This run uses the IHP SG13G2 PDK with a modified .lib file. The gates' delay, capacitance and power values were changed, so the results differ from those of the original IHP SG13G2. The other PDK files (.lef, .gds, wire RC) are unchanged.

## src/rtl/cp0_ctrl_pkg.sv

```systemverilog
// Shared CP0 constants: register numbers, exception codes, field positions,
// handler entry point, and the EPC selection rule for delay slots.
package cp0_ctrl_pkg;

  localparam logic [4:0] CP0_SR    = 5'd12;
  localparam logic [4:0] CP0_CAUSE = 5'd13;
  localparam logic [4:0] CP0_EPC   = 5'd14;

  localparam logic [4:0] EXC_INT  = 5'd0;
  localparam logic [4:0] EXC_ADEL = 5'd4;
  localparam logic [4:0] EXC_ADES = 5'd5;
  localparam logic [4:0] EXC_RI   = 5'd10;
  localparam logic [4:0] EXC_OV   = 5'd12;

  localparam int SR_IE        = 0;
  localparam int SR_EXL       = 1;
  localparam int SR_IM_LO     = 10;
  localparam int CAUSE_EXC_LO = 2;
  localparam int CAUSE_EXC_HI = 6;
  localparam int CAUSE_IP_LO  = 10;
  localparam int CAUSE_BD     = 31;

  localparam logic [31:0] EXC_ENTRY = 32'h0000_4180;

  // A delay-slot instruction restarts at its branch, one word earlier.
  function automatic logic [31:0] exc_pc(input logic [31:0] pc, input logic bd);
    return bd ? (pc - 32'd4) : pc;
  endfunction

endpackage

```

## src/rtl/cp0_ctrl_if.sv

```systemverilog
// mfc0/mtc0 register bus between the M stage and CP0.
interface cp0_ctrl_if;
  logic [4:0]  A1;    // mfc0 read register
  logic [4:0]  A2;    // mtc0 write register
  logic [31:0] DIn;   // mtc0 write data
  logic        WE;    // mtc0 write enable
  logic [31:0] DOut;  // mfc0 read data

  modport master (output A1, A2, DIn, WE, input DOut);
  modport slave  (input A1, A2, DIn, WE, output DOut);
endinterface

```

## src/rtl/cp0_ctrl.sv

```systemverilog
// Coprocessor 0: SR/Cause/EPC, interrupt/exception request, mfc0/mtc0, eret.
module cp0_ctrl
  import cp0_ctrl_pkg::*;
#(
  parameter int          HWINT_W   = 6,
  parameter logic [31:0] SR_WMASK  = 32'h0000_FC03,
  parameter logic [31:0] EPC_WMASK = 32'hFFFF_FFFC
) (
  input  logic               clk,
  input  logic               reset,      // synchronous, active low
  cp0_ctrl_if.slave          bus,
  input  logic [31:0]        M_PC,
  input  logic               BD,
  input  logic [4:0]         ExcCodeIn,
  input  logic               EXLClr,
  input  logic [HWINT_W-1:0] HWInt,
  output logic               Req,
  output logic [31:0]        EPCOut
);

  logic [31:0] sr_q, sr_d;
  logic [31:0] cause_q, cause_d;
  logic [31:0] epc_q, epc_d;
  logic        int_req, exc_req, mtc0_en;

  // Request decode; EXL masks everything, so nested events are dropped.
  always_comb begin
    int_req = (|(HWInt & sr_q[SR_IM_LO +: HWINT_W])) & sr_q[SR_IE] & ~sr_q[SR_EXL];
    exc_req = (ExcCodeIn != EXC_INT) & ~sr_q[SR_EXL];
    Req     = int_req | exc_req;
    // A faulting mtc0 or an eret in the same cycle blocks the write.
    mtc0_en = bus.WE & ~Req & ~EXLClr;
  end

  // Next-state for SR: Req sets EXL, eret clears it, else mtc0.
  always_comb begin
    sr_d = sr_q;
    if (Req)                             sr_d[SR_EXL] = 1'b1;
    else if (EXLClr)                     sr_d[SR_EXL] = 1'b0;
    else if (mtc0_en && bus.A2 == CP0_SR) sr_d = bus.DIn & SR_WMASK;
  end

  // Next-state for Cause: IP tracks the lines every cycle; BD/ExcCode latch on Req.
  always_comb begin
    cause_d = cause_q;
    cause_d[CAUSE_IP_LO +: HWINT_W] = HWInt;
    if (Req) begin
      cause_d[CAUSE_BD] = BD;
      cause_d[CAUSE_EXC_HI:CAUSE_EXC_LO] = int_req ? EXC_INT : ExcCodeIn;
    end
  end

  // Next-state for EPC: exception PC wins over an mtc0 write.
  always_comb begin
    epc_d = epc_q;
    if (Req)                               epc_d = exc_pc(M_PC, BD) & EPC_WMASK;
    else if (mtc0_en && bus.A2 == CP0_EPC) epc_d = bus.DIn & EPC_WMASK;
  end

  // SR register
  always_ff @(posedge clk) begin
    if (!reset) sr_q <= '0;
    else        sr_q <= sr_d;
  end

  // Cause register
  always_ff @(posedge clk) begin
    if (!reset) cause_q <= '0;
    else        cause_q <= cause_d;
  end

  // EPC register
  always_ff @(posedge clk) begin
    if (!reset) epc_q <= '0;
    else        epc_q <= epc_d;
  end

  // mfc0 read mux, pre-edge state only; forwarding lives in the hazard unit.
  always_comb begin
    case (bus.A1)
      CP0_SR:    bus.DOut = sr_q;
      CP0_CAUSE: bus.DOut = cause_q;
      CP0_EPC:   bus.DOut = epc_q;
      default:   bus.DOut = '0;
    endcase
  end

  assign EPCOut = epc_q;

endmodule

```

## src/flat_wrapper.sv

```systemverilog
// flat-port wrapper written by rule: the top's interface ports become plain ports
module cp0_ctrl_flat import cp0_ctrl_pkg::*;
#(
  parameter int          HWINT_W   = 6,
  parameter logic [31:0] SR_WMASK  = 32'h0000_FC03,
  parameter logic [31:0] EPC_WMASK = 32'hFFFF_FFFC
)
  (clk, reset, M_PC, BD, ExcCodeIn, EXLClr, HWInt, Req, EPCOut, bus_A1, bus_A2, bus_DIn, bus_WE, bus_DOut);
  cp0_ctrl_if bus_i ();
  input  logic clk;
  input  logic reset;
  input  logic [31:0] M_PC;
  input  logic BD;
  input  logic [4:0] ExcCodeIn;
  input  logic EXLClr;
  input  logic [HWINT_W-1:0] HWInt;
  output logic Req;
  output logic [31:0] EPCOut;
  input wire logic [$bits(bus_i.A1)-1:0] bus_A1;
  input wire logic [$bits(bus_i.A2)-1:0] bus_A2;
  input wire logic [$bits(bus_i.DIn)-1:0] bus_DIn;
  input wire logic [$bits(bus_i.WE)-1:0] bus_WE;
  output wire logic [$bits(bus_i.DOut)-1:0] bus_DOut;
  assign bus_i.A1 = bus_A1;
  assign bus_i.A2 = bus_A2;
  assign bus_i.DIn = bus_DIn;
  assign bus_i.WE = bus_WE;
  assign bus_DOut = bus_i.DOut;
  cp0_ctrl #(.HWINT_W(HWINT_W), .SR_WMASK(SR_WMASK), .EPC_WMASK(EPC_WMASK)) u_core (.clk(clk), .reset(reset), .bus(bus_i), .M_PC(M_PC), .BD(BD), .ExcCodeIn(ExcCodeIn), .EXLClr(EXLClr), .HWInt(HWInt), .Req(Req), .EPCOut(EPCOut));
endmodule
```

## config.mk

```make
export PLATFORM = ihp-sg13g2
export DESIGN_NAME = cp0_ctrl_flat
export DESIGN_NICKNAME = d
export VERILOG_FILES = /design/src/rtl/cp0_ctrl_pkg.sv /design/src/rtl/cp0_ctrl_if.sv /design/src/rtl/cp0_ctrl.sv /design/src/flat_wrapper.sv
export SDC_FILE = /design/constraint.sdc
export NUM_CORES = 1
export LEC_CHECK = 0
export ABC_AREA = 1
export ABC_CLOCK_PERIOD_IN_PS = 1800
export BUFFER_PORTS_ARGS = -buffer_cell sg13g2_buf_4
export CORE_MARGIN = 24
export CORE_UTILIZATION = 45
export DETAILED_ROUTE_END_ITERATION = 8
export LIB_FILES = /design/modified/sg13g2_stdcell_typ_1p20V_25C.lib
export PLACE_DENSITY_LB_ADDON = 0.25
export SETUP_SLACK_MARGIN = 0.02
export SLEW_MARGIN = 40
export SYNTH_ARGS = -nofsm -noshare
export SYNTH_HDL_FRONTEND = slang
export SYNTH_SLANG_ARGS = --single-unit
```

## constraint.sdc

```tcl
create_clock -name clk -period 1.8 [get_ports clk]
set_input_delay 0.27 -clock clk [delete_from_list [all_inputs] [get_ports clk]]
set_output_delay 0.27 -clock clk [all_outputs]
set_load 0.01 [all_outputs]
```

## ihp-sg13g2_excerpts/config.mk

```make
# Excerpt of ihp-sg13g2/config.mk
# The design's config.mk overrides what is set with ?=.
export DONT_USE_CELLS += \
sg13g2_lgcp_1 \
sg13g2_sighold \
sg13g2_slgcp_1 \
sg13g2_dfrbp_2
export CORE_MARGIN ?= 17.5
export PLACE_DENSITY ?= 0.65
export MIN_ROUTING_LAYER    ?= Metal2
export MAX_ROUTING_LAYER    ?= Metal5
```

## ihp-sg13g2_excerpts/tech.lef

```lef
# Excerpt of ihp-sg13g2/lef/sg13g2_tech.lef
LAYER Metal1
  TYPE ROUTING ;
  DIRECTION HORIZONTAL ;
  PITCH 0.42 ;
  WIDTH 0.16 ;
END Metal1
LAYER Metal2
  TYPE ROUTING ;
  DIRECTION VERTICAL ;
  PITCH 0.48 ;
  WIDTH 0.20 ;
END Metal2
LAYER Metal3
  TYPE ROUTING ;
  DIRECTION HORIZONTAL ;
  PITCH 0.42 ;
  WIDTH 0.20 ;
END Metal3
LAYER Metal4
  TYPE ROUTING ;
  DIRECTION VERTICAL ;
  PITCH 0.48 ;
  WIDTH 0.20 ;
END Metal4
LAYER Metal5
  TYPE ROUTING ;
  DIRECTION HORIZONTAL ;
  PITCH 0.42 ;
  WIDTH 0.20 ;
END Metal5
# Excerpt of ihp-sg13g2/lef/sg13g2_stdcell.lef
SITE CoreSite
  CLASS CORE ;
  SIZE 0.48 BY 3.78 ;
END CoreSite
```

## ihp-sg13g2_excerpts/setRC.tcl

```tcl
# Excerpt of ihp-sg13g2/setRC.tcl
# Resistance in kohm and capacitance in pF, per um of wire. Final timing uses extracted values instead.
set_layer_rc -layer Metal2 -resistance 2.53519E-03 -capacitance 1.69121E-04
set_layer_rc -layer Metal3 -resistance 1.54329E-03 -capacitance 1.82832E-04
set_layer_rc -layer Metal4 -resistance 6.31424E-04 -capacitance 1.66454E-04
set_layer_rc -layer Metal5 -resistance 6.84051E-04 -capacitance 8.57431E-05
set_wire_rc -signal -resistance 2.07259E-03 -capacitance 1.73072E-04
set_wire_rc -clock -resistance 2.48603E-03 -capacitance 1.44812E-04
```

## ihp-sg13g2_excerpts/modified/cells.lib

```liberty
/* modified .lib: these are not the original PDK's values */
/* An excerpt, not the whole library; the values are the modified ones that the flow read. It holds,
   for a selection of cell families, the type with the most total area after synthesis (run 1). Some
   cells of the worst setup path after synthesis (run 1) are included. Delay tables are given for
   some arcs of that path, cut to the rows and columns near its slews and loads. The other tables
   are samples, cut to their first index points. Everything else is left out. */
/* /design/modified/sg13g2_stdcell_typ_1p20V_25C.lib (modified) */
library (sg13g2_stdcell_typ_1p20V_25C) {
  delay_model : table_lookup;
  capacitive_load_unit (1,pf);
  leakage_power_unit : "1pW";
  time_unit : "1ns";
  voltage_unit : "1V";
  input_threshold_pct_fall : 50;
  input_threshold_pct_rise : 50;
  nom_voltage : 1.2;
  output_threshold_pct_fall : 50;
  output_threshold_pct_rise : 50;
  slew_lower_threshold_pct_fall : 20;
  slew_lower_threshold_pct_rise : 20;
  slew_upper_threshold_pct_fall : 80;
  slew_upper_threshold_pct_rise : 80;
  power_lut_template (POWER_7x7ds1) {
    variable_1 : input_transition_time;
    variable_2 : total_output_net_capacitance;
  }
  lu_table_template (TIMING_DELAY_7x7ds1) {
    variable_1 : input_net_transition;
    variable_2 : total_output_net_capacitance;
  }
  power_lut_template (passive_POWER_7x1ds1) {
    variable_1 : input_transition_time;
  }
  cell (sg13g2_a21oi_1) {
    area : 9.072;
    cell_leakage_power : 80.1339;
    pin (Y) {
      direction : "output";
      function : "!((A1*A2)+B1)";
    }
    pin (A1) {
      direction : "input";
      capacitance : 0.0029235;
    }
    pin (A2) {
      direction : "input";
      capacitance : 0.00295801;
    }
    pin (B1) {
      direction : "input";
      capacitance : 0.00279194;
    }
  }
  cell (sg13g2_a21oi_2) {
    area : 14.5152;
    pin (Y) {
      direction : "output";
      function : "!((A1*A2)+B1)";
      timing () {
        related_pin : "A1";
        timing_sense : negative_unate;
        timing_type : combinational;
        cell_fall (TIMING_DELAY_7x7ds1) {
          index_1 ("0.0186, 0.0966, 0.174");
          index_2 ("0.001, 0.0468");
          values ( \
            "0.0299584, 0.110912", \
            "0.0528908, 0.145798", \
            "0.0669522, 0.176366" \
          );
        }
      }
    }
    pin (A1) {
      direction : "input";
      capacitance : 0.00563865;
    }
    pin (A2) {
      direction : "input";
      capacitance : 0.00589787;
    }
    pin (B1) {
      direction : "input";
      capacitance : 0.00547091;
    }
  }
  cell (sg13g2_buf_1) {
    area : 7.2576;
    cell_leakage_power : 45.23;
    pin (X) {
      direction : "output";
      function : "A";
    }
    pin (A) {
      direction : "input";
      capacitance : 0.00196915;
    }
  }
  cell (sg13g2_buf_4) {
    area : 14.5152;
    pin (X) {
      direction : "output";
      function : "A";
      timing () {
        related_pin : "A";
        timing_sense : positive_unate;
        timing_type : combinational;
        cell_fall (TIMING_DELAY_7x7ds1) {
          index_1 ("0.0186, 0.0966, 0.174");
          index_2 ("0.001, 0.0936");
          values ( \
            "0.0655668, 0.132978", \
            "0.104837, 0.173308", \
            "0.130751, 0.201412" \
          );
        }
      }
    }
    pin (A) {
      direction : "input";
      capacitance : 0.00322087;
    }
  }
  cell (sg13g2_dfrbpq_1) {
    area : 48.9888;
    cell_leakage_power : 387.992;
    pin (Q) {
      direction : "output";
      function : "IQ";
      timing () {
        related_pin : "CLK";
        timing_sense : non_unate;
        timing_type : rising_edge;
        cell_rise (TIMING_DELAY_7x7ds1) {
          index_1 ("0.0186, 0.0966, 0.174");
          index_2 ("0.001, 0.0234");
          values ( \
            "0.15006, 0.212694", \
            "0.186128, 0.249314", \
            "0.21077, 0.27384" \
          );
        }
      }
    }
    pin (CLK) {
      direction : "input";
      capacitance : 0.00238192;
      internal_power () {
        rise_power (passive_POWER_7x1ds1) {
          index_1 ("0.0186, 0.0966, 0.174");
          values ( \
            "0.0122619, 0.0118332, 0.0118625" \
          );
        }
      }
    }
    pin (D) {
      direction : "input";
      capacitance : 0.00122087;
    }
    pin (RESET_B) {
      direction : "input";
      capacitance : 0.00437453;
    }
    ff (IQ,IQN) {
      clear : "RESET_B'";
      clocked_on : "CLK";
      next_state : "D";
    }
  }
  cell (sg13g2_inv_1) {
    area : 5.4432;
    cell_leakage_power : 55.4428;
    pin (Y) {
      direction : "output";
      function : "!(A)";
    }
    pin (A) {
      direction : "input";
      capacitance : 0.00329757;
    }
  }
  cell (sg13g2_inv_2) {
    area : 7.2576;
    pin (Y) {
      direction : "output";
      function : "!(A)";
      timing () {
        related_pin : "A";
        timing_sense : negative_unate;
        timing_type : combinational;
        cell_rise (TIMING_DELAY_7x7ds1) {
          index_1 ("0.0186, 0.0966, 0.174");
          index_2 ("0.001, 0.0468");
          values ( \
            "0.0159148, 0.0750289", \
            "0.0299605, 0.112777", \
            "0.0367806, 0.142493" \
          );
        }
      }
    }
    pin (A) {
      direction : "input";
      capacitance : 0.00652611;
    }
  }
  cell (sg13g2_mux2_1) {
    area : 18.144;
    cell_leakage_power : 214.315;
    pin (X) {
      direction : "output";
      function : "(!S*A0)+(S*A1)";
      timing () {
        related_pin : "A0";
        timing_sense : positive_unate;
        timing_type : combinational;
        cell_rise (TIMING_DELAY_7x7ds1) {
          index_1 ("0.0186, 0.0966");
          index_2 ("0.001, 0.0234");
          values ( \
            "0.0614324, 0.116346", \
            "0.0890472, 0.144219" \
          );
        }
      }
    }
    pin (A0) {
      direction : "input";
      capacitance : 0.00280836;
    }
    pin (A1) {
      direction : "input";
      capacitance : 0.00291346;
    }
    pin (S) {
      direction : "input";
      capacitance : 0.00510081;
    }
  }
  cell (sg13g2_nand2_1) {
    area : 7.2576;
    cell_leakage_power : 52.8096;
    pin (Y) {
      direction : "output";
      function : "!(A*B)";
      internal_power () {
        related_pin : "B";
        rise_power (POWER_7x7ds1) {
          index_1 ("0.0186, 0.0966, 0.174");
          index_2 ("0.001, 0.0234");
          values ( \
            "0.00172634, 0.00185691", \
            "0.00159133, 0.00173643", \
            "0.00169429, 0.00168186" \
          );
        }
      }
    }
    pin (A) {
      direction : "input";
      capacitance : 0.00265506;
    }
    pin (B) {
      direction : "input";
      capacitance : 0.00273987;
    }
  }
  cell (sg13g2_nand3_1) {
    area : 9.072;
    pin (Y) {
      direction : "output";
      function : "!(A*B*C)";
      timing () {
        related_pin : "B";
        timing_sense : negative_unate;
        timing_type : combinational;
        cell_fall (TIMING_DELAY_7x7ds1) {
          index_1 ("0.0186, 0.0966");
          index_2 ("0.001, 0.0234");
          values ( \
            "0.0549142, 0.194302", \
            "0.0816799, 0.229757" \
          );
        }
      }
    }
    pin (A) {
      direction : "input";
      capacitance : 0.00264939;
    }
    pin (B) {
      direction : "input";
      capacitance : 0.00276873;
    }
    pin (C) {
      direction : "input";
      capacitance : 0.00274084;
    }
  }
  cell (sg13g2_nor2_1) {
    area : 7.2576;
    cell_leakage_power : 33.9986;
    pin (Y) {
      direction : "output";
      function : "!(A+B)";
    }
    pin (A) {
      direction : "input";
      capacitance : 0.00367922;
    }
    pin (B) {
      direction : "input";
      capacitance : 0.00353206;
    }
  }
  cell (sg13g2_nor2_2) {
    area : 10.8864;
    pin (Y) {
      direction : "output";
      function : "!(A+B)";
      timing () {
        related_pin : "A";
        timing_sense : negative_unate;
        timing_type : combinational;
        cell_rise (TIMING_DELAY_7x7ds1) {
          index_1 ("0.0186, 0.0966");
          index_2 ("0.001, 0.0234");
          values ( \
            "0.0500311, 0.134878", \
            "0.0796647, 0.17386" \
          );
        }
      }
    }
    pin (A) {
      direction : "input";
      capacitance : 0.00702202;
    }
    pin (B) {
      direction : "input";
      capacitance : 0.00678123;
    }
  }
  cell (sg13g2_o21ai_1) {
    area : 9.072;
    cell_leakage_power : 70.9184;
    pin (Y) {
      direction : "output";
      function : "!((A1+A2)*B1)";
      timing () {
        related_pin : "A2";
        timing_sense : negative_unate;
        timing_type : combinational;
        cell_rise (TIMING_DELAY_7x7ds1) {
          index_1 ("0.0966, 0.174");
          index_2 ("0.001, 0.0234");
          values ( \
            "0.0650441, 0.186474", \
            "0.0803211, 0.212228" \
          );
        }
      }
      internal_power () {
        related_pin : "B1";
        rise_power (POWER_7x7ds1) {
          index_1 ("0.0186, 0.0966");
          index_2 ("0.001, 0.0234");
          values ( \
            "0.00281361, 0.00366683", \
            "0.00255881, 0.0032747" \
          );
        }
      }
    }
    pin (A1) {
      direction : "input";
      capacitance : 0.00286582;
    }
    pin (A2) {
      direction : "input";
      capacitance : 0.00283951;
    }
    pin (B1) {
      direction : "input";
      capacitance : 0.00272819;
    }
  }
  cell (sg13g2_or2_1) {
    area : 9.072;
    cell_leakage_power : 80.4265;
    pin (X) {
      direction : "output";
      function : "(A+B)";
      timing () {
        related_pin : "A";
        timing_sense : positive_unate;
        timing_type : combinational;
        cell_rise (TIMING_DELAY_7x7ds1) {
          index_1 ("0.0186, 0.0966, 0.174");
          index_2 ("0.001, 0.0234, 0.039");
          values ( \
            "0.0614397, 0.133352, 0.180694", \
            "0.101948, 0.174431, 0.22183", \
            "0.128072, 0.201502, 0.248857" \
          );
        }
      }
    }
    pin (A) {
      direction : "input";
      capacitance : 0.00224656;
    }
    pin (B) {
      direction : "input";
      capacitance : 0.00209038;
    }
  }
  cell (sg13g2_tiehi) {
    area : 7.2576;
    cell_leakage_power : 24.3878;
    pin (L_HI) {
      direction : "output";
      function : "1";
    }
  }
  cell (sg13g2_xnor2_1) {
    area : 14.5152;
    cell_leakage_power : 99.3312;
    pin (Y) {
      direction : "output";
      function : "!(A^B)";
      timing () {
        related_pin : "A";
        timing_sense : non_unate;
        timing_type : combinational;
        cell_rise (TIMING_DELAY_7x7ds1) {
          index_1 ("0.0186, 0.0966, 0.174");
          index_2 ("0.001, 0.0234, 0.039");
          values ( \
            "0.0435169, 0.149132, 0.221078", \
            "0.0655502, 0.174866, 0.247103", \
            "0.0792378, 0.197094, 0.269954" \
          );
        }
      }
    }
    pin (A) {
      direction : "input";
      capacitance : 0.00573423;
    }
    pin (B) {
      direction : "input";
      capacitance : 0.00519008;
    }
  }
}
```

The following results are with the modified .lib, not the original.
The excerpt's cells in the synthesized netlist (run 1) --
Instances and area:
- dfrbpq_1 | count 50, area 2449.4 µm²
- nand2_1 | count 97, area 704.0 µm²
- o21ai_1 | count 76, area 689.5 µm²
- a21oi_1 | count 55, area 499.0 µm²
- inv_1 | count 83, area 451.8 µm²
- nand3_1 | count 29, area 263.1 µm²
- buf_1 | count 20, area 145.2 µm²
- xnor2_1 | count 4, area 58.1 µm²
- buf_4 | count 3, area 43.5 µm²
- inv_2 | count 6, area 43.5 µm²
- nor2_1 | count 6, area 43.5 µm²
- mux2_1 | count 1, area 18.1 µm²
- or2_1 | count 2, area 18.1 µm²
- a21oi_2 | count 1, area 14.5 µm²
- nor2_2 | count 1, area 10.9 µm²
- tiehi | count 1, area 7.3 µm²
- other types (17) | count 45, area 518.9 µm²
- all cells | count 480, area 5978.4 µm²

Worst setup path after synthesis (run 1), arc by arc --
No wires, ideal clock.
Start of the path: path kind in2reg, input arrival 0.2700 ns
Arc by arc:
- inv_2 | pins A to Y, edge in and out fall to rise, input slew 0.0000 ns, output load 0.0029 pF, arc delay 0.0147 ns
- nand3_1 | pins B to Y, edge in and out rise to fall, input slew 0.0090 ns, output load 0.0031 pF, arc delay 0.0645 ns
- buf_4 | pins A to X, edge in and out fall to fall, input slew 0.0507 ns, output load 0.0175 pF, arc delay 0.0938 ns
- nor2_2 | pins A to Y, edge in and out fall to rise, input slew 0.0309 ns, output load 0.0114 pF, arc delay 0.0948 ns
- nand4_1 | pins A to Y, edge in and out rise to fall, input slew 0.0983 ns, output load 0.0031 pF, arc delay 0.1041 ns
- buf_4 | pins A to X, edge in and out fall to fall, input slew 0.0862 ns, output load 0.0153 pF, arc delay 0.1101 ns
- nor2b_2 | pins A to Y, edge in and out fall to rise, input slew 0.0304 ns, output load 0.0301 pF, arc delay 0.1546 ns
- nand2_2 | pins A to Y, edge in and out rise to fall, input slew 0.1784 ns, output load 0.0117 pF, arc delay 0.0978 ns
- inv_2 | pins A to Y, edge in and out fall to rise, input slew 0.0745 ns, output load 0.0054 pF, arc delay 0.0332 ns
- nand3_1 | pins A to Y, edge in and out rise to fall, input slew 0.0259 ns, output load 0.0109 pF, arc delay 0.1104 ns
- o21ai_1 | pins A2 to Y, edge in and out fall to rise, input slew 0.1239 ns, output load 0.0052 pF, arc delay 0.0942 ns
- nand2b_2 | pins B to Y, edge in and out rise to fall, input slew 0.0757 ns, output load 0.0051 pF, arc delay 0.0549 ns
- nand2b_2 | pins B to Y, edge in and out fall to rise, input slew 0.0398 ns, output load 0.0056 pF, arc delay 0.0335 ns
- a21oi_2 | pins A1 to Y, edge in and out rise to fall, input slew 0.0313 ns, output load 0.0012 pF, arc delay 0.0341 ns
End of the path: arrival 1.3648 ns, data required time 1.6814 ns, slack 0.3166 ns

The following results are with the modified .lib, not the original.
==> results of run 1 <==
[kinds of logic after synthesis]
family / Yosys count / synth area share
simple gates: 166 / 0.230
compound gates: 140 / 0.219
buf+inv: 117 / 0.126
flops: 50 / 0.410
xor+xnor: 4 / 0.00971
other cells: 2 / 0.00243
mux: 1 / 0.00303
[metal layers]
| metal | up-vias | wire (microns) |
|---|---|---|
| Metal1 | 1991 | - |
| Metal2 | 1636 | 9460 |
| Metal3 | 96 | 7450 |
| Metal4 | 2 | 719 |
| Metal5 | - | 31 |
[cells in the mapped netlist (2+ instances only)]
| cell type | count |
|---|---|
| nand2b_1 | 9 |
| a21o_1 | 5 |
| nand2_2 | 2 |
| xnor2_1 | 4 |
| or2_1 | 2 |
| inv_1 | 83 |
| buf_4 | 3 |
| nor3_1 | 2 |
| buf_1 | 20 |
| nand3b_1 | 3 |
| dfrbpq_1 | 50 |
| nand2b_2 | 2 |
| o21ai_1 | 76 |
| nor2_1 | 6 |
| inv_2 | 6 |
| nand3_1 | 29 |
| a221oi_1 | 3 |
| nand2_1 | 97 |
| a21oi_1 | 55 |
| nand4_1 | 9 |
| buf_2 | 2 |
[registers in the layout (all words and copies together), names as in the netlist]
name and count:
u_core.EPCOut 30, u_core.sr_q 8, u_core.cause_q 12
[power by group]
group	switching [mW]	internal (mW)	total, mW
Clock	0.246	0.421	0.666
Combinational	0.218	0.377	0.595
Sequential	0.0416	1.78	1.82
[critical path, delay by kind of cell (launching register included)]
family | cells | cell delay [ns]
AND/OR/NAND/NOR | 3 | 0.40
buffers and inverters | 3 | 0.35
AO/OA/AOI/OAI | 2 | 0.16
flip-flops | 1 | 0.18
[worst max path at each step]
stage	startpoint	to	slack, ns	cells after the start
2_1_floorplan	M_PC[3]	u_core.EPCOut[27]	0.32	14
3_3_place_gp	M_PC[3]	u_core.EPCOut[27]	0.12	13
3_5_place_dp	M_PC[6]	u_core.EPCOut[27]	0.04	13
4_1_cts	u_core.sr_q[15]	Req	0.18	8
5_1_grt	u_core.sr_q[15]	Req	0.04	8
6_report	u_core.sr_q[15]	Req	0.20	8
[area by class of cell]
cell class	count	area, sq um
repair buffers	191	2480
inverters	90	506
fillers	644	3870
multi-input cells	311	2760
clock buffers	15	185
flip-flops and latches	50	2450
tie cells	52	377
==> reports/metrics.csv, run 1 <==
stage,metric,value,unit
grt,Metal3 usage,0.136,
power_and_ir_drop,Cell Pwr Density,351,nW/um^2
worst_hold_path,Worst Hold Path EP,u_core.cause_q[10],
synth,prevailing post-synth register cell,dfrbpq_1,
timing,"Slew Viols, Final",0,
setup_path,CP max-delay cell,nand3_1,
synth,post-synthesis cell area,5980,sq um
grt,number of global-route vias before repair,3708,
outcome,outcome,"finished, final reports clean",
cells_and_area,most frequent cells in the layout,"buf_4, nand2_1, inv_1",
synth,syn avg cell area,12.5,sq um
timing,worst setup margin,0.202,ns
clocking,CTS root buf,buf_4,
power_and_ir_drop,Design Power,3.08,mW
drt,first drt pass iteration count,4,
die,Chip Height,163,microns
timing,Hold Slack,0.172,ns
synth,Netlist cell types,33,
grt,global-route wire length before repair,26600,microns
worst_hold_path,HP Class,input port to register,
clocking,CTS tree,built,
clocking,H-Tree Depth,3,
worst_hold_path,WHS Path Cells,3,
clocking,CTS Buf Count,9,
synth,biggest area consumer among synthesized cells,dfrbpq_1,
synth,Synth Instances,480,
synth,top cell type's share of synthesized area,0.410,
grt,largest net degree at the start of global routing,9,
setup_path,R2R depth,13,
synth,"Seq/Total Area, Yosys",0.410,
setup_path,CP Cell Sequence,inv_1 > o21ai_1 > a221oi_1 > nand3_1 > nand3_1 > nand2_1 > buf_1 > buf_4,
cells_and_area,nets@finish,795,
setup_path,Reg-to-Reg Start,u_core.sr_q[15],
timing,achievable frequency,626,MHz
setup_path,endpoint kind of the worst setup timing path,primary output,
drt,drc violations,0,
grt,grt Metal2 use,0.235,
drt,vias per cell,5.25,
timing,final hold violation count,0,
drt,DR WL/cell,24.9,microns
setup_path,startpoint types,register,
timing,TNS Setup,0,ns
placement,Post-DP HPWL,15400,microns
setup_path,Crit Path Max Fanout,6,
synth,Seq cells post-synth,50,
worst_hold_path,Hold Crit Start,HWInt[0],
clocking,Skew-Pair Late Insertion Delay,0.24,ns
timing,fin crit share,0.888,
setup_path,Worst path most repeated cell,nand3_1,
setup_path,critical path class,register to primary output,
grt,Total GRT Usage,0.0906,
placement,Placer Congestion,0.581,
clocking,"Reg clk slew, reported paths",0.05,ns
clocking,clk buf depth,2,
cells_and_area,Ant. Diodes,0,
timing,final worst path period need,1.60,ns
drt,Detailed Route Iter0 Violations,257,
die,Rows,29,
cells_and_area,Final Instance Area,8760,sq um
power_and_ir_drop,Peak VDD IR,7.08,mV
placement,Placed Instances,694,
placement,placed inst area,8570,sq um
timing,final setup skew,0.00753,ns
flow_run,Max-Cap Viols,0,
cells_and_area,fin util,0.694,
drt,via count,3725,
cells_and_area,Non-Filler Instances,709,
synth,yosys warns,1,
timing,Slew @ Worst Pin,0.478,ns
drt,Antenna Nets Post-Route,0,
clocking,post-cts sizing count,0,
setup_path,R2R Setup Slk,0.27,ns
power_and_ir_drop,Pleak,145,nW
cells_and_area,area grow syn2layout,46.5,%
grt,GR Layer Usage Metal4,0.00308,
cells_and_area,"commonest non-fill, non-tap cell in the layout",buf_4,
timing,final setup vio count,0,
die,die width,163,microns
setup_path,WP data required,1.53,ns
grt,GRT busiest layer,Metal2,
synth,Synth area leaders,"dfrbpq_1, nand2_1, o21ai_1",
drt,final wirelength,17700,microns
timing,Max transition margin,0.809,
cells_and_area,share of cells above drive strength 1,0.255,
setup_path,R2R Path End,u_core.EPCOut[25],
clocking,setup bufs post-CTS,0,
clocking,Sink Count,50,
placement,buffers added on ports,150,
setup_path,Slowest Stage Delay on Critical Path,0.21,ns
clocking,hold_buf cts,0,
die,Well Taps,0,
placement,pre-CTS setup slack,0.0382,ns
grt,total grt overflow,0,
die,I/O Pins,155,
die,Die ar.,26700,sq um
timing,unrepaired setup endpoints after global routing,false,
grt,antenna violations before repair,0,
die,Initial Utilization,0.473,
setup_path,CP arrival,1.33,ns
die,core area,12600,sq um
timing,max-fanout violation count,0,
No activity file was read; power rests on OpenSTA's default activity.
==> inputs of run 2 (changes only) <==
Settings changed: REMOVE_ABC_BUFFERS from default to 1.
The following results are with the modified .lib, not the original.
==> reports/metrics.csv, run 2 (synthesis gave the netlist of run 1 again) <==
stage,metric,value,unit
setup_path,R2R depth,13,
grt,total grt overflow,0,
timing,Slew @ Worst Pin,0.274,ns
die,Chip Height,163,microns
cells_and_area,Ant. Diodes,0,
die,Rows,29,
setup_path,Crit Path Max Fanout,6,
grt,number of global-route vias before repair,3746,
timing,final setup vio count,0,
timing,final worst path period need,1.54,ns
flow_run,Max-Cap Viols,0,
cells_and_area,area grow syn2layout,46.5,%
placement,Placer Congestion,0.603,
clocking,CTS root buf,buf_4,
cells_and_area,Non-Filler Instances,709,
drt,Antenna Nets Post-Route,0,
setup_path,CP Cell Sequence,nand2_1 > o21ai_1 > a221oi_1 > nand3_1 > nand3_1 > nand2_1 > buf_1 > buf_1 > buf_4,
setup_path,R2R Setup Slk,0.38,ns
drt,DR WL/cell,24.2,microns
worst_hold_path,Hold Crit Start,HWInt[0],
timing,achievable frequency,647,MHz
power_and_ir_drop,Cell Pwr Density,351,nW/um^2
outcome,outcome,"finished, final reports clean",
die,Initial Utilization,0.473,
drt,drc violations,0,
setup_path,Reg-to-Reg Start,u_core.sr_q[11],
clocking,CTS tree,built,
drt,final wirelength,17200,microns
timing,Hold Slack,0.168,ns
clocking,CTS Buf Count,9,
cells_and_area,"commonest non-fill, non-tap cell in the layout",buf_4,
power_and_ir_drop,Design Power,3.07,mW
drt,Detailed Route Iter0 Violations,234,
setup_path,WP data required,1.53,ns
drt,vias per cell,5.15,
placement,placed inst area,8570,sq um
timing,TNS Setup,0,ns
setup_path,CP top delay family,buffers and inverters,
timing,final hold violation count,0,
timing,max-fanout violation count,0,
setup_path,CP max-delay cell,dfrbpq_1,
drt,DRT Metal2 WL,8950,microns
timing,fin crit share,0.858,
setup_path,R2R Path End,u_core.EPCOut[27],
clocking,"Reg clk slew, reported paths",0.05,ns
timing,unrepaired setup endpoints after global routing,false,
drt,routed length on Metal3,7850,microns
grt,largest net degree at the start of global routing,9,
setup_path,endpoint kind of the worst setup timing path,primary output,
cells_and_area,share of cells above drive strength 1,0.255,
placement,Placed Instances,694,
timing,"Slew Viols, Final",0,
worst_hold_path,HP Class,input port to register,
cells_and_area,nets@finish,795,
clocking,clk buf depth,2,
clocking,H-Tree Depth,3,
grt,global-route wire length before repair,26000,microns
drt,via count,3653,
drt,first drt pass iteration count,4,
clocking,Skew-Pair Late Insertion Delay,0.24,ns
clocking,setup bufs post-CTS,0,
placement,Post-DP HPWL,14900,microns
power_and_ir_drop,Pleak,145,nW
setup_path,critical path class,register to primary output,
grt,antenna violations before repair,0,
die,core area,12600,sq um
cells_and_area,most frequent cells in the layout,"buf_4, nand2_1, inv_1",
grt,Total GRT Usage,0.0880,
setup_path,Buffers & Inverters on Critical Path,3,
drt,Metal4 wire len,367,microns
timing,Max transition margin,0.891,
die,I/O Pins,155,
die,Die ar.,26700,sq um
clocking,hold_buf cts,0,
clocking,post-cts sizing count,0,
power_and_ir_drop,Peak VDD IR,4.62,mV
setup_path,CP arrival,1.27,ns
clocking,Sink Count,50,
cells_and_area,Final Instance Area,8760,sq um
placement,buffers added on ports,150,
setup_path,startpoint types,register,
cells_and_area,max reg flops,30,
setup_path,Slowest Stage Delay on Critical Path,0.19,ns
worst_hold_path,WHS Path Cells,3,
worst_hold_path,Worst Hold Path EP,u_core.cause_q[10],
die,Well Taps,0,
timing,final setup skew,0.00830,ns
die,die width,163,microns
==> run 2: cell counts in the layout (fill, tap and decap cells not counted) <==
Identical to the previous run, type by type.
==> run 2: layer usage <==
| layer | vias to the layer above | GRT usage | share of wire |
|---|---|---|---|
| Metal1 | 1988 | - | - |
| Metal2 | 1600 | 0.218 | 0.52 |
| Metal3 | 65 | 0.142 | 0.46 |
| Metal4 | 0 | 0 | 0.021 |
| Metal5 | - | 0 | 0 |
==> run 2: area by class of cell <==
cell class | instances | area [sq um]
Multi-Input combinational cell | 311 | 2760
Clock buffer | 15 | 185
Tie cell | 52 | 377
Inverter | 90 | 506
Fill cell | 649 | 3870
Sequential cell | 50 | 2450
Timing Repair Buffer | 191 | 2480
==> run 2: per-stage QoR <==
step                       util  setup WS (ns)
after global placement    0.679          0.147
after detailed placement  0.679          0.136
after CTS                 0.694          0.226
after global routing      0.694          0.129
final                     0.694          0.255
after floorplan               -         -0.850
==> run 2: tightest hold or removal path: cells and delay by family <==
kind | cells | cell delay [ns]
buffers and inverters | 2 | 0.08
and+or+nand+nor | 1 | 0.03
==> run 2: power breakdown <==
part / switching (mW) / total, mW / internal, mW
Combinational: 0.215 / 0.592 / 0.377
Sequential: 0.0398 / 1.81 / 1.78
Clock: 0.245 / 0.666 / 0.421
==> run 2: worst max-delay path by stage <==
stage	from	end	slack [ns]	depth (start not counted)
3_3_place_gp	M_PC[3]	u_core.EPCOut[27]	0.15	13
6_report	u_core.sr_q[11]	Req	0.26	9
2_1_floorplan	HWInt[1]	u_core.EPCOut[13]	-0.85	12
5_1_grt	u_core.sr_q[15]	Req	0.13	9
3_5_place_dp	M_PC[3]	u_core.EPCOut[27]	0.14	13
4_1_cts	u_core.sr_q[15]	Req	0.23	9
==> inputs of run 3 (changes only) <==
Settings changed: CORE_MARGIN 24 to default, REMOVE_ABC_BUFFERS 1 to default.
The following results are with the modified .lib, not the original.
==> reports/metrics.csv, run 3 (synthesis gave the netlist of run 1 again) <==
stage,metric,value,unit
timing,final setup skew,0.00715,ns
power_and_ir_drop,Peak VDD IR,6.71,mV
timing,final setup vio count,0,
cells_and_area,max reg flops,30,
timing,achievable frequency,640,MHz
grt,number of global-route vias before repair,3672,
placement,Post-DP HPWL,13900,microns
power_and_ir_drop,Pleak,154,nW
setup_path,CP Cell Sequence,inv_1 > o21ai_1 > a221oi_1 > nand3_1 > nand3_1 > nand2_1 > buf_1 > buf_1 > buf_4,
setup_path,CP top delay family,buffers and inverters,
clocking,"Reg clk slew, reported paths",0.05,ns
drt,DR WL/cell,22.2,microns
die,Die ar.,22600,sq um
setup_path,Reg-to-Reg Start,u_core.sr_q[15],
placement,buffers added on ports,150,
clocking,hold_buf cts,0,
setup_path,CP max-delay cell,dfrbpq_1,
cells_and_area,area grow syn2layout,47.1,%
drt,Metal4 wire len,503,microns
placement,pre-CTS setup slack,0.0547,ns
clocking,clk buf depth,2,
clocking,CTS Buf Count,9,
die,core area,13000,sq um
clocking,CTS root buf,buf_4,
timing,Slew @ Worst Pin,0.303,ns
drt,first drt pass iteration count,4,
drt,highest routed metal layer,Metal4,
worst_hold_path,Hold Crit Start,HWInt[0],
setup_path,critical path class,register to primary output,
timing,"Slew Viols, Final",0,
clocking,setup bufs post-CTS,0,
timing,final worst path period need,1.56,ns
die,Initial Utilization,0.460,
setup_path,endpoint kind of the worst setup timing path,primary output,
timing,final hold violation count,0,
setup_path,Buffers & Inverters on Critical Path,4,
drt,Antenna Nets Post-Route,0,
cells_and_area,fin util,0.676,
drt,routed length on Metal3,7170,microns
timing,fin crit share,0.867,
power_and_ir_drop,Cell Pwr Density,349,nW/um^2
grt,Total GRT Usage,0.0946,
timing,worst setup margin,0.239,ns
timing,Hold Slack,0.181,ns
grt,total grt overflow,0,
grt,global-route wire length before repair,23800,microns
clocking,H-Tree Depth,3,
drt,drc violations,0,
cells_and_area,share of cells above drive strength 1,0.251,
timing,Max transition margin,0.879,
grt,largest net degree at the start of global routing,9,
die,Rows,30,
power_and_ir_drop,Design Power,3.07,mW
worst_hold_path,HP Class,input port to register,
setup_path,startpoint types,register,
die,Well Taps,0,
die,I/O Pins,155,
flow_run,Max-Cap Viols,0,
clocking,CTS tree,built,
cells_and_area,Ant. Diodes,0,
setup_path,WP data required,1.53,ns
drt,vias per cell,5.13,
setup_path,Crit Path Max Fanout,6,
cells_and_area,nets@finish,800,
timing,unrepaired setup endpoints after global routing,false,
clocking,Sink Count,50,
setup_path,Slowest Stage Delay on Critical Path,0.18,ns
setup_path,CP arrival,1.29,ns
drt,final wirelength,15900,microns
drt,Detailed Route Iter0 Violations,213,
die,die width,150,microns
placement,Placer Congestion,0.544,
clocking,post-cts sizing count,0,
clocking,Skew-Pair Late Insertion Delay,0.24,ns
drt,via count,3660,
timing,TNS Setup,0,ns
drt,DRT Metal2 WL,8200,microns
cells_and_area,most frequent cells in the layout,"buf_4, nand2_1, inv_1",
setup_path,Critical path origin,u_core.sr_q[15],
grt,antenna violations before repair,0,
cells_and_area,"commonest non-fill, non-tap cell in the layout",buf_4,
outcome,outcome,"finished, final reports clean",
timing,max-fanout violation count,0,
die,Chip Height,150,microns
## run 3: cell types whose count changed in the layout (fill, tap and decap cells not counted)
cell	previous run	this run
buf_1	39	46
buf_2	8	6
## run 3: final cells by class
type / instances / area [sq um]
clock buffer: 15 / 185
fill: 688 / 4220
inverter: 90 / 506
multi-input combinational: 311 / 2760
sequential: 50 / 2450
tie: 52 / 377
timing repair buffer: 196 / 2510
## run 3: path summary, 6_finish.rpt
check	end	cells after the start	slack, ns
max	Req	9	0.24
min reg2reg	u_core.sr_q[10]	2	0.28
min	u_core.cause_q[10]	3	0.18
max reg2reg	u_core.EPCOut[20]	12	0.32
## run 3: per-layer routing
layer,GRT usage,vias to the layer above
Metal1,-,2004
Metal2,0.234,1573
Metal3,0.154,83
Metal4,0,0
Metal5,0,-
## run 3: power breakdown
| group | internal [mW] | total [mW] | switching [mW] |
|---|---|---|---|
| combinational | 0.379 | 0.591 | 0.212 |
| sequential | 1.78 | 1.82 | 0.0408 |
| clock | 0.421 | 0.659 | 0.238 |
| total | 2.58 | 3.07 | 0.491 |
## run 3: per-stage QoR
step / instances / cell area (sq um)
final: 714 / 8790
after CTS: 714 / 8790
after global placement: 699 / 8610
after floorplan: 530 / 6340
after global routing: 714 / 8790
after detailed placement: 699 / 8610
## run 3: worst min-delay path, cell delays in order
cell and delay [ns]:
buf_4 0.06, nand2_1 0.03, inv_1 0.02
